### src/rtl/mips_cpu_run_monitor.sv
// Run monitor for the MIPS Harvard CPU benches: checks the reset vector, counts cycles and
// fetches up to halt, waits for the CPU to go idle, then latches a sticky pass/fail verdict.
module mips_cpu_run_monitor #(
  parameter int unsigned             ADDR_W       = 32,
  parameter logic [ADDR_W-1:0]       RESET_VECTOR = 32'hBFC00000,
  parameter logic [ADDR_W-1:0]       HALT_ADDR    = 32'h00000000,
  parameter int unsigned             CNT_W        = 16,
  parameter int unsigned             TIMEOUT      = 1000,
  parameter int unsigned             DRAIN_CYCLES = 4
) (
  input  logic              clk,
  input  logic              reset,
  input  logic              clk_enable,
  input  logic              active,
  input  logic [ADDR_W-1:0] instr_address,
  input  logic [ADDR_W-1:0] register_v0,
  input  logic [ADDR_W-1:0] expected_v0,
  output logic              done,
  output logic              pass,
  output logic [2:0]        fail_code,
  output logic [CNT_W-1:0]  cycle_count,
  output logic [CNT_W-1:0]  fetch_count,
  output logic [ADDR_W-1:0] v0_captured
);

  localparam int unsigned DrainW = (DRAIN_CYCLES < 2) ? 1 : $clog2(DRAIN_CYCLES + 1);

  typedef enum logic [2:0] {StIdle, StRun, StDrain, StPass, StFail} state_e;

  state_e              state_q, state_d;
  logic                done_q, done_d;
  logic                pass_q, pass_d;
  logic [2:0]          fail_code_q, fail_code_d;
  logic [CNT_W-1:0]    cycle_q, cycle_d;
  logic [CNT_W-1:0]    fetch_q, fetch_d;
  logic [ADDR_W-1:0]   v0_q, v0_d;
  logic [ADDR_W-1:0]   exp_q, exp_d;
  logic [ADDR_W-1:0]   prev_q, prev_d;
  logic [DrainW-1:0]   drain_q, drain_d;

  always_comb begin
    state_d     = state_q;
    done_d      = done_q;
    pass_d      = pass_q;
    fail_code_d = fail_code_q;
    cycle_d     = cycle_q;
    fetch_d     = fetch_q;
    v0_d        = v0_q;
    exp_d       = exp_q;
    prev_d      = prev_q;
    drain_d     = drain_q;

    if (clk_enable) begin
      unique case (state_q)
        StIdle: begin
          if (instr_address != RESET_VECTOR) begin
            state_d     = StFail;
            done_d      = 1'b1;
            fail_code_d = 3'd1;
          end else begin
            state_d = StRun;
            cycle_d = CNT_W'(1);
            prev_d  = instr_address;
          end
        end
        StRun: begin
          cycle_d = cycle_q + CNT_W'(1);
          if (instr_address != prev_q) begin
            fetch_d = fetch_q + CNT_W'(1);
            prev_d  = instr_address;
          end
          // Halt beats timeout when both land on the same cycle.
          if (instr_address == HALT_ADDR) begin
            v0_d    = register_v0;
            exp_d   = expected_v0;
            drain_d = '0;
            state_d = StDrain;
          end else if (cycle_d == CNT_W'(TIMEOUT)) begin
            state_d     = StFail;
            done_d      = 1'b1;
            fail_code_d = 3'd2;
          end
        end
        StDrain: begin
          if (!active) begin
            done_d = 1'b1;
            if (v0_q == exp_q) begin
              state_d     = StPass;
              pass_d      = 1'b1;
              fail_code_d = 3'd0;
            end else begin
              state_d     = StFail;
              fail_code_d = 3'd4;
            end
          end else begin
            drain_d = drain_q + DrainW'(1);
            if (drain_d == DrainW'(DRAIN_CYCLES)) begin
              state_d     = StFail;
              done_d      = 1'b1;
              fail_code_d = 3'd3;
            end
          end
        end
        StPass, StFail: ;
        default: state_d = StIdle;
      endcase
    end
  end

  always_ff @(posedge clk) begin
    if (reset) begin
      state_q     <= StIdle;
      done_q      <= 1'b0;
      pass_q      <= 1'b0;
      fail_code_q <= 3'd0;
      cycle_q     <= '0;
      fetch_q     <= '0;
      v0_q        <= '0;
      exp_q       <= '0;
      prev_q      <= '0;
      drain_q     <= '0;
    end else begin
      state_q     <= state_d;
      done_q      <= done_d;
      pass_q      <= pass_d;
      fail_code_q <= fail_code_d;
      cycle_q     <= cycle_d;
      fetch_q     <= fetch_d;
      v0_q        <= v0_d;
      exp_q       <= exp_d;
      prev_q      <= prev_d;
      drain_q     <= drain_d;
    end
  end

  assign done        = done_q;
  assign pass        = pass_q;
  assign fail_code   = fail_code_q;
  assign cycle_count = cycle_q;
  assign fetch_count = fetch_q;
  assign v0_captured = v0_q;

endmodule

### config.mk
export PLATFORM = asap7
export DESIGN_NAME = mips_cpu_run_monitor
export DESIGN_NICKNAME = d
export VERILOG_FILES = /design/src/rtl/mips_cpu_run_monitor.sv
export SDC_FILE = /design/constraint.sdc
export NUM_CORES = 1
export LEC_CHECK = 0
export BUFFER_PORTS_ARGS = -buffer_cell BUFx2_ASAP7_75t_R
export CORE_MARGIN = 1.2
export CORE_UTILIZATION = 35
export CORNER = TC
export DETAILED_ROUTE_END_ITERATION = 16
export PLACE_DENSITY = 0.71
export RECOVER_POWER = 50
export SETUP_SLACK_MARGIN = 2.0
export SYNTH_ARGS = -nofsm -noshare
export SYNTH_HDL_FRONTEND = slang
export SYNTH_SLANG_ARGS = --single-unit
export TNS_END_PERCENT = 5
### constraint.sdc
# times in ps, capacitances in fF
create_clock -name clk -period 337 [get_ports clk]
set_input_delay 16.85 -clock clk [delete_from_list [all_inputs] [get_ports clk]]
set_output_delay 16.85 -clock clk [all_outputs]
set_load 1 [all_outputs]
==> results of run 1 <==
state kept, by name, summed over array words and instances (netlist names):
| register | cells |
|---|---|
| cycle_count | 16 |
| done | 1 |
| drain_q | 3 |
| exp_q | 32 |
| fail_code | 3 |
| fetch_count | 16 |
| pass | 1 |
| prev_q | 32 |
| state_q | 3 |
| v0_captured | 32 |
tightest hold or removal path: cells and delay by family:
kind	cells	cell delay, ps
compound gates	1	30
buf+inv	3	56
metrics by stage:
stage	power [mW]	utilization	hold slack, ps	setup WS, ps
after floorplan	0.777	-	27.3	-27.0
after global placement	0.829	0.414	52.6	5.21
after detailed placement	0.829	0.414	52.8	1.80
after CTS	1.38	0.490	-34.6	2.60
after global routing	1.42	0.506	1.10	-3.75
final	1.39	0.506	4.75	4.71
cell families (layout without fill, tap and decap cells):
family,after synthesis,in the layout,synth area share
compound gates,205,205,0.224
xor+xnor,61,61,0.0965
buf+inv,135,605,0.0753
flops,139,139,0.399
simple gates,224,224,0.205
report_power, final:
| part | internal [mW] | leakage, nW | total, mW | switching (mW) |
|---|---|---|---|---|
| Combinational | 0.164 | 109 | 0.290 | 0.125 |
| Clock | 0.316 | 8.35 | 0.534 | 0.218 |
| Sequential | 0.543 | 30.6 | 0.568 | 0.0245 |
worst max path at each step:
stage,to,startpoint,slack [ps]
global placement,fetch_count[14]$_SDFFE_PP0P_,state_q[2]$_SDFFE_PP0P_,5
CTS,fetch_count[14]$_SDFFE_PP0P_,state_q[2]$_SDFFE_PP0P_,3
floorplan,fetch_count[14]$_SDFFE_PP0P_,state_q[1]$_SDFFE_PP0P_,-27
global route,fetch_count[14]$_SDFFE_PP0P_,state_q[2]$_SDFFE_PP0P_,-4
detailed placement,fetch_count[14]$_SDFFE_PP0P_,state_q[2]$_SDFFE_PP0P_,2
finish,fetch_count[14]$_SDFFE_PP0P_,state_q[2]$_SDFFE_PP0P_,5
final cells by class:
type                    count  area [sq um]  area share
clock buffers              21          4.80      0.0334
clock inverters            10          1.09     0.00761
inverters                  83          3.65      0.0254
multi-input cells         490          53.4       0.371
flip-flops and latches    139          40.5       0.282
well taps                 124          3.62      0.0252
repair buffers            491          36.6       0.255
layout by cell type, fill, tap and decap left out, types with 5 or more instances in the layout:
master    Yosys  layout
BUFx2        45     465
DFFHQNx1    139     139
OA211x2     103     103
NAND2x1      84      84
INVx1        83      82
AO21x1       53      53
XOR2x2       32      32
XNOR2x2      28      28
AND3x1       28      27
OR3x1        24      23
BUFx3         5      19
AND2x2       18      18
AND4x1       18      18
BUFx10        0      17
OR4x1        16      16
OAI21x1      13      13
AOI21x1      11      11
OA21x2       10      10
OR5x1         9       9
OR2x2         9       9
NOR2x1        8       8
BUFx6f        2       6
INVx3         0       5
routing by layer:
| layer | track usage | wire [um] | share of wire | vias up |
|---|---|---|---|---|
| M1 | - | - | - | 3577 |
| M2 | 0.183 | 1030 | 0.38 | 4797 |
| M3 | 0.161 | 1330 | 0.49 | 557 |
| M4 | 0.0263 | 213 | 0.079 | 143 |
| M5 | 0.0313 | 141 | 0.052 | 0 |
| M6 | 0 | 0 | 0 | 0 |
| M7 | 0 | 0 | 0 | - |
timing repair:
action                                  4_1_cts  5_1_grt
endpoints found under the hold margin       110       46
resized for setup                             0        2
endpoints found under the setup margin        1       26
pin swaps                                     1        9
gates cloned                                  0        0
hold buffers                                216       66
==> flow_summary.json, run 1 <==
{
  "rr_endpoint": "fetch_count[14]$_SDFFE_PP0P_",
  "ios": 169,
  "drc": 0,
  "fmax_mhz": 3010,
  "path_cells": "NAND2x2 -> OR3x1 -> OR5x1 -> OR5x1 -> OR3x2 -> OR3x1 -> AOI21x1",
  "fill_cells": 1354,
  "slowest_delay_ps": 63,
  "cp_top_family": "simple AND/OR/NAND/NOR gates",
  "cts-root-buf": "BUFx4",
  "crit_required_ps": 407,
  "cts_buffers": 17,
  "synth_common_cells": "DFFHQNx1 (139), OA211x2 (103), NAND2x1 (84), INVx1 (83), AO21x1 (53)",
  "portBuffers": 168,
  "grt_pass1_vias": 8322,
  "status": "finished, final reports clean",
  "finalNetCount": 1322,
  "r2r_setup_slack_ps": 5,
  "worst_skew_pair.late_latency_ps": 87,
  "hp-start": "instr_address[23]",
  "cts.sinks": 139,
  "ant_nets": 0,
  "wl_per_cell_um": 2.00,
  "stdcell_area_sq_um": 144,
  "grt.total_usage": 0.0821,
  "netlist-cell-type-count": 35,
  "dp_hpwl_um": 1770,
  "setup_violations": 0,
  "yosysMostFrequentCell": "DFFHQNx1",
  "htree_levels": 4,
  "hold_path_depth": 4,
  "yosysTopAreaCell": "DFFHQNx1",
  "gp_congestion": 0.543,
  "synth_seq_cells": 139,
  "vias": 9074,
  "skew_ps": 6.79,
  "timing.final.crit_share": 0.986,
  "finalWirelength_um": 2710,
  "crit_path_end_kind": "flip-flop",
  "crit_path_start_kind": "flip-flop",
  "drv_slew": 0,
  "ys_dominant_reg_cell": "DFFHQNx1",
  "tritoncts": "built",
  "cts.clk_slew.worst_paths_ps": 17,
  "min_path_type": "input pin to flip-flop",
  "max-cap-violations": 0,
  "drive_gt1_frac": 0.592,
  "yosysSeqAreaShare": 0.399,
  "path_buf_inv": 0,
  "grt_overflow": 0,
  "synth.top_cell.area_share": 0.399,
  "worst-path-stages": 7,
  "tns_ps": 0,
  "cp_max_fo": 4,
  "ys_warn_count": 1,
  "die-area_sq_um": 377,
  "post-place-cells": 1045,
  "crit_slowest_cell": "DFFHQNx1",
  "crit_arrival_ps": 402,
  "chipHeight_um": 19.4,
  "critical_path_class": "flip-flop to flip-flop",
  "syn_area_per_cell_sq_um": 0.133,
  "async_flop_share": 0,
  "syn_nets": 864,
  "start_util": 0.358,
  "grt_first_pass_wirelength_um": 4030,
  "die_x_um": 19.4,
  "fin_cells": 1358,
  "worst_pin_slew_ps": 185,
  "postCtsSetupBuffers": 0,
  "p_per_area_nw_per_um2": 9680,
  "grt_max_degree": 131,
  "holdPathEnd": "prev_q[23]$_SDFFE_PP0P_",
  "syn_area_sq_um": 102,
  "drt_iter0_drc": 182,
  "relSlewSlack": 0.421,
  "diodes": 0,
  "core_sq_um": 284,
  "ys_top_cells_by_area": "DFFHQNx1 (40%), OA211x2 (12%), NAND2x1 (7.2%), XOR2x2 (5.1%), AO21x1 (4.6%)",
  "rsz0062_at_grt": "yes",
  "rr_worst_depth": 7,
  "place_area_sq_um": 117,
  "firstDrtPassIters": 4,
  "synth_cells": 764,
  "ir_drop_uv": 3660,
  "clk_path_buf_depth": 2,
  "r2r_start": "state_q[2]$_SDFFE_PP0P_",
  "std_cell_rows": 62,
  "period_needed_ps": 332,
  "syn2layout_area_growth_pct": 41.6,
  "avgViaCountPerCell": 6.68,
  "p_leak_nw": 148,
  "final_hold_viol_count": 0
}
Power figures use the tool's default switching activity.
==> run 2, diff against run 1 <==
--- a/config.mk
+++ b/config.mk
@@ -11,4 +11,5 @@
 export CORNER = TC
+export CTS_BUF_LIST = BUFx8_ASAP7_75t_R
 export DETAILED_ROUTE_END_ITERATION = 16
-export PLACE_DENSITY = 0.71
+export PLACE_DENSITY = 0.69
 export RECOVER_POWER = 50
==> constraint.sdc (replaced) <==
# times in ps, capacitances in fF
create_clock -name clk -period 430 [get_ports clk]
set_input_delay 21.5 -clock clk [delete_from_list [all_inputs] [get_ports clk]]
set_output_delay 21.5 -clock clk [all_outputs]
set_load 0.5 [all_outputs]
==> run 2 against run 1 <==
  * Clock skew decreased by 1.1 ps
  * Hold slack got worse by 0.70 ps
  * Wire length down 9.8%
  * First-iteration DRC count grew 21%
  * Flip-flop and latch count unchanged
  * Design area shrank 12%
  * Fmax down 8.5%
  * Sequential power is 22% lower
  * Setup slack improved by 62 ps
  * Clock-buffer cell count down 3
  * Critical path type unchanged
  * Largest cell class unchanged
==> flow_summary.json, run 2 (same netlist as run 1, synthesis figures left out) <==
{
  "fill_cells": 1392,
  "min_path_type": "input pin to flip-flop",
  "status": "finished, final reports clean",
  "portBuffers": 168,
  "layout_commonest_cell": "BUFx2",
  "cp_max_fo": 8,
  "syn2layout_area_growth_pct": 24.9,
  "multiInputGateArea_sq_um": 53.3,
  "clk_path_buf_depth": 2,
  "grt_max_degree": 80,
  "slowest_delay_ps": 80,
  "chipHeight_um": 19.4,
  "holdWs_ps": 4.05,
  "rr_worst_depth": 7,
  "rsz0062_at_grt": "no",
  "vias": 7998,
  "grt_first_pass_wirelength_um": 3760,
  "crit_required_ps": 488,
  "p_leak_nw": 123,
  "cp_top_family": "simple AND/OR/NAND/NOR gates",
  "final_hold_viol_count": 0,
  "firstDrtPassIters": 4,
  "drive_gt1_frac": 0.505,
  "timing.final.crit_share": 0.845,
  "skew_ps": 5.69,
  "drv_slew": 0,
  "critical_path_class": "flip-flop to flip-flop",
  "worst_skew_pair.late_latency_ps": 65,
  "die_x_um": 19.4,
  "max-cap-violations": 0,
  "drt_iter0_drc": 221,
  "die-area_sq_um": 377,
  "period_needed_ps": 363,
  "crit_slowest_cell": "OR5x1",
  "final_cell_mix": "BUFx2 (270), DFFHQNx1 (139), OA211x2 (103)",
  "wl_per_cell_um": 2.14,
  "htree_levels": 4,
  "postCtsSetupBuffers": 0,
  "crit_path_start_kind": "flip-flop",
  "p_per_area_nw_per_um2": 7670,
  "core_sq_um": 284,
  "regArea_sq_um": 40.5,
  "diodes": 0,
  "path_cells": "OR5x1 -> OR3x1 -> OR4x1 -> AO211x2 -> AO21x1 -> OR3x1 -> AND3x1",
  "drc": 0,
  "fmax_mhz": 2750,
  "fin_util": 0.447,
  "finalNetCount": 1109,
  "crit_arrival_ps": 421,
  "avgViaCountPerCell": 6.98,
  "grt.total_usage": 0.0765,
  "path_buf_inv": 0,
  "cts_buffers": 17,
  "ir_drop_uv": 2350,
  "worst-path-stages": 7,
  "hp-start": "register_v0[15]",
  "relSlewSlack": 0.440,
  "ios": 169,
  "setup_violations": 0,
  "total_power_mw": 0.973,
  "crit_top_cell": "OR3x1",
  "cts-root-buf": "BUFx8",
  "tns_ps": 0,
  "cts.sinks": 139,
  "tritoncts": "built",
  "ant_nets": 0,
  "r2r_start": "cycle_count[3]$_SDFFE_PP0P_",
  "worst_pin_slew_ps": 179,
  "rr_endpoint": "state_q[1]$_SDFFE_PP0P_",
  "dp_hpwl_um": 1760,
  "hold_path_depth": 3,
  "grt_pass1_vias": 7508,
  "cts.clk_slew.worst_paths_ps": 19,
  "grt_overflow": 0,
  "r2r_setup_slack_ps": 67,
  "start_util": 0.358,
  "holdPathEnd": "v0_captured[15]$_SDFFE_PP0P_",
  "crit_path_end_kind": "flip-flop",
  "finalWirelength_um": 2450,
  "gp_congestion": 0.559,
  "std_cell_rows": 62
}
## run 2: layout make-up
cell class / count / share of cell area
multi-input combinational: 490 / 0.421
clock inverter: 14 / 0.0156
tap: 124 / 0.0285
inverter: 83 / 0.0287
clock buffer: 18 / 0.0248
timing repair buffer: 278 / 0.162
sequential: 139 / 0.320
## run 2: worst reg2reg max path, delay by kind of cell, from the launching register on
kind / cells / stage delay (ps)
and+or+nand+nor: 5 / 230
DFF: 1 / 67
AOI/OAI and AO/OA: 2 / 60
## run 2: timing repair
action | CTS | global route
resized for setup | 0 | 0
hold buffers | 97 | 0
endpoints found under the hold margin | 104 | 0
## run 2: layer usage
| metal | vias up | routed length, um | GRT usage |
|---|---|---|---|
| M2 | 4295 | 993 | 0.176 |
| M7 | - | 0 | 0 |
| M5 | 0 | 129 | 0.0281 |
| M3 | 434 | 1140 | 0.147 |
| M4 | 118 | 181 | 0.0229 |
| M1 | 3151 | - | - |
| M6 | 0 | 0 | 0 |
## run 2: how the worst max path moves through the flow
stage / from / endpoint
CTS: cycle_count[3]$_SDFFE_PP0P_ / state_q[1]$_SDFFE_PP0P_
floorplan: state_q[1]$_SDFFE_PP0P_ / fetch_count[14]$_SDFFE_PP0P_
global route: cycle_count[3]$_SDFFE_PP0P_ / state_q[0]$_SDFFE_PP0P_
global placement: instr_address[9] / prev_q[7]$_SDFFE_PP0P_
detailed placement: instr_address[9] / prev_q[3]$_SDFFE_PP0P_
finish: cycle_count[3]$_SDFFE_PP0P_ / state_q[1]$_SDFFE_PP0P_
## run 2: power breakdown
group          internal, mW  switching [mW]
Combinational         0.108          0.0895
Clock                 0.160           0.170
Sequential            0.424          0.0202
Total                 0.692           0.280
## run 2: through the flow
stage,instance area (sq um),std cells,worst slack (ps)
finish,127,1146,66.7
CTS,127,1146,68.6
detailed placement,115,1017,63.5
global placement,115,1017,65.1
floorplan,102,764,64.2
global route,127,1146,55.6
==> run 3, diff against run 2 <==
ABC_AREA = 1   (was unset)
PLACE_DENSITY = 0.7   (was 0.69)
clock period = 310 ps   (was 430 ps; I/O delays follow)
==> run 3 against run 2 <==
  * Fmax grew 18%
  * Combinational power shrank 16%
  * Register-to-register slack lost 66 ps
  * Sequential power grew 24%
  * Largest cell class unchanged
  * Non-clock buffer count grew 102
  * Total power grew 18%
  * Via count grew 10%
==> flow_summary.json, run 3 <==
{
  "status": "finished, final reports clean",
  "crit_arrival_ps": 355,
  "final_hold_viol_count": 0,
  "synth_seq_cells": 139,
  "netlist-cell-type-count": 34,
  "chipHeight_um": 20.7,
  "grt_overflow": 0,
  "layout_commonest_cell": "BUFx2",
  "timing.final.crit_share": 0.997,
  "max-cap-violations": 0,
  "cts.clk_slew.worst_paths_ps": 19,
  "avgViaCountPerCell": 6.26,
  "diodes": 0,
  "vias": 8797,
  "drive_gt1_frac": 0.509,
  "yosysSeqAreaShare": 0.347,
  "grt_util_m2": 0.165,
  "ys_warn_count": 1,
  "crit_required_ps": 356,
  "dp_slack_ps": 5.91,
  "die-area_sq_um": 427,
  "clk_path_buf_depth": 2,
  "syn2layout_area_growth_pct": 29.2,
  "drv_slew": 0,
  "firstDrtPassIters": 3,
  "rsz0062_at_grt": "yes",
  "grt.total_usage": 0.0712,
  "critical_path_class": "flip-flop to flip-flop",
  "crit_path_start_kind": "flip-flop",
  "p_per_area_nw_per_um2": 7630,
  "dp_hpwl_um": 1880,
  "p_leak_nw": 146,
  "tritoncts": "built",
  "drc": 0,
  "core_sq_um": 329,
  "min_path_type": "input pin to flip-flop",
  "fmax_mhz": 3240,
  "skew_ps": 6.45,
  "r2r_setup_slack_ps": 1,
  "drt_iter0_drc": 95,
  "crit_path_end_kind": "flip-flop",
  "syn_area_sq_um": 117,
  "tns_ps": 0,
  "syn_nets": 998,
  "grt_use_m3": 0.136,
  "setup_slack_ps": 1.07,
  "ios": 169,
  "ant_nets": 0,
  "yosysTopAreaCell": "DFFHQNx1",
  "cts_buffers": 17,
  "die_x_um": 20.7,
  "ys_top_cells_by_area": "DFFHQNx1 (35%), OA21x2 (10%), AOI21x1 (9.1%), NOR2x1 (7.4%), OAI21x1 (5.8%)",
  "worst_skew_pair.late_latency_ps": 66,
  "finalNetCount": 1358,
  "place_area_sq_um": 135,
  "worst_pin_slew_ps": 135,
  "gp_congestion": 0.555,
  "portBuffers": 168,
  "grt.busiest_layer": "M2",
  "synth_common_cells": "DFFHQNx1 (139), OA21x2 (118), INVx1 (108), NOR2x1 (99), AOI21x1 (91)",
  "grt_first_pass_wirelength_um": 4020,
  "finalWirelength_um": 2480,
  "synth_cells": 898,
  "total_power_mw": 1.15,
  "grt_pass1_vias": 8344,
  "htree_levels": 4,
  "stdcell_area_sq_um": 151,
  "cp_max_fo": 4,
  "wl_per_cell_um": 1.77,
  "final_cell_mix": "BUFx2 (339), DFFHQNx1 (139), OA21x2 (118)",
  "synth.top_cell.area_share": 0.347,
  "start_util": 0.355,
  "holdWs_ps": 3.98,
  "setup_violations": 0,
  "cts.sinks": 139,
  "ir_drop_uv": 2730,
  "relSlewSlack": 0.579,
  "cts-root-buf": "BUFx8",
  "period_needed_ps": 309,
  "async_flop_share": 0,
  "std_cell_rows": 67,
  "ys_dominant_reg_cell": "DFFHQNx1",
  "yosysMostFrequentCell": "DFFHQNx1",
  "global_route.usage.m4": 0.0303,
  "grt_max_degree": 54,
  "syn_area_per_cell_sq_um": 0.130
}
-- run 3: critical path, stage by stage (launching register included) --
cell      delay, ps
DFFHQNx1         71
NOR2x2           23
NAND2x1          21
NOR2x1           22
BUFx3            25
AOI21x1          13
NOR2x1           16
NAND3x1          21
NOR2x1           20
AOI21x1          28
OAI21x1          16
AOI21x1          12
-- run 3: per-stage QoR --
| stage | utilization | std cells |
|---|---|---|
| 6_report | 0.459 | 1405 |
| 5_1_grt | 0.459 | 1405 |
| 4_1_cts | 0.458 | 1402 |
| 3_5_place_dp | 0.409 | 1212 |
| 3_3_place_gp | 0.409 | 1212 |
| 2_1_floorplan | - | 898 |
-- run 3: power breakdown --
part	total, mW	internal, mW	switching, mW
sequential	0.552	0.545	0.00769
clock	0.433	0.207	0.226
combinational	0.167	0.0917	0.0747
-- run 3: cell type report --
cell class / instances / area [sq um]
inverter: 113 / 5.03
multi-input combinational: 607 / 68.0
clock buffer: 17 / 2.97
timing repair buffer: 380 / 29.1
fill: 1535 / 178
sequential: 139 / 40.5
clock inverter: 15 / 1.43
tap: 134 / 3.91
-- run 3: logic make-up after synthesis --
family	after synthesis	synth area share
flip-flops	139	0.347
AND/OR/NAND/NOR	250	0.216
XOR/XNOR	68	0.0936
buffers and inverters	152	0.0733
AO/OA/AOI/OAI	289	0.271
-- run 3: metal layers --
metal	vias to the layer above	wire length, um
M7	-	0
M6	0	0
M5	0	71
M4	83	246
M3	455	1140
M2	4629	1030
M1	3630	-
-- run 3: repair_timing --
item	CTS	global route
setup buffers	0	1
pin swaps	7	20
resized for setup	0	3
hold endpoints to repair	105	2
setup endpoints to repair	3	41
hold buffers	158	2
-- run 3: worst paths after layout --
check,start,endpoint,cells after the start
setup / recovery,cycle_count[3]$_SDFFE_PP0P_,state_q[2]$_SDFFE_PP0P_,11
hold / removal,register_v0[7],v0_captured[7]$_SDFFE_PP0P_,4
setup reg to reg,cycle_count[3]$_SDFFE_PP0P_,state_q[2]$_SDFFE_PP0P_,11
hold reg to reg,fetch_count[14]$_SDFFE_PP0P_,fetch_count[14]$_SDFFE_PP0P_,1
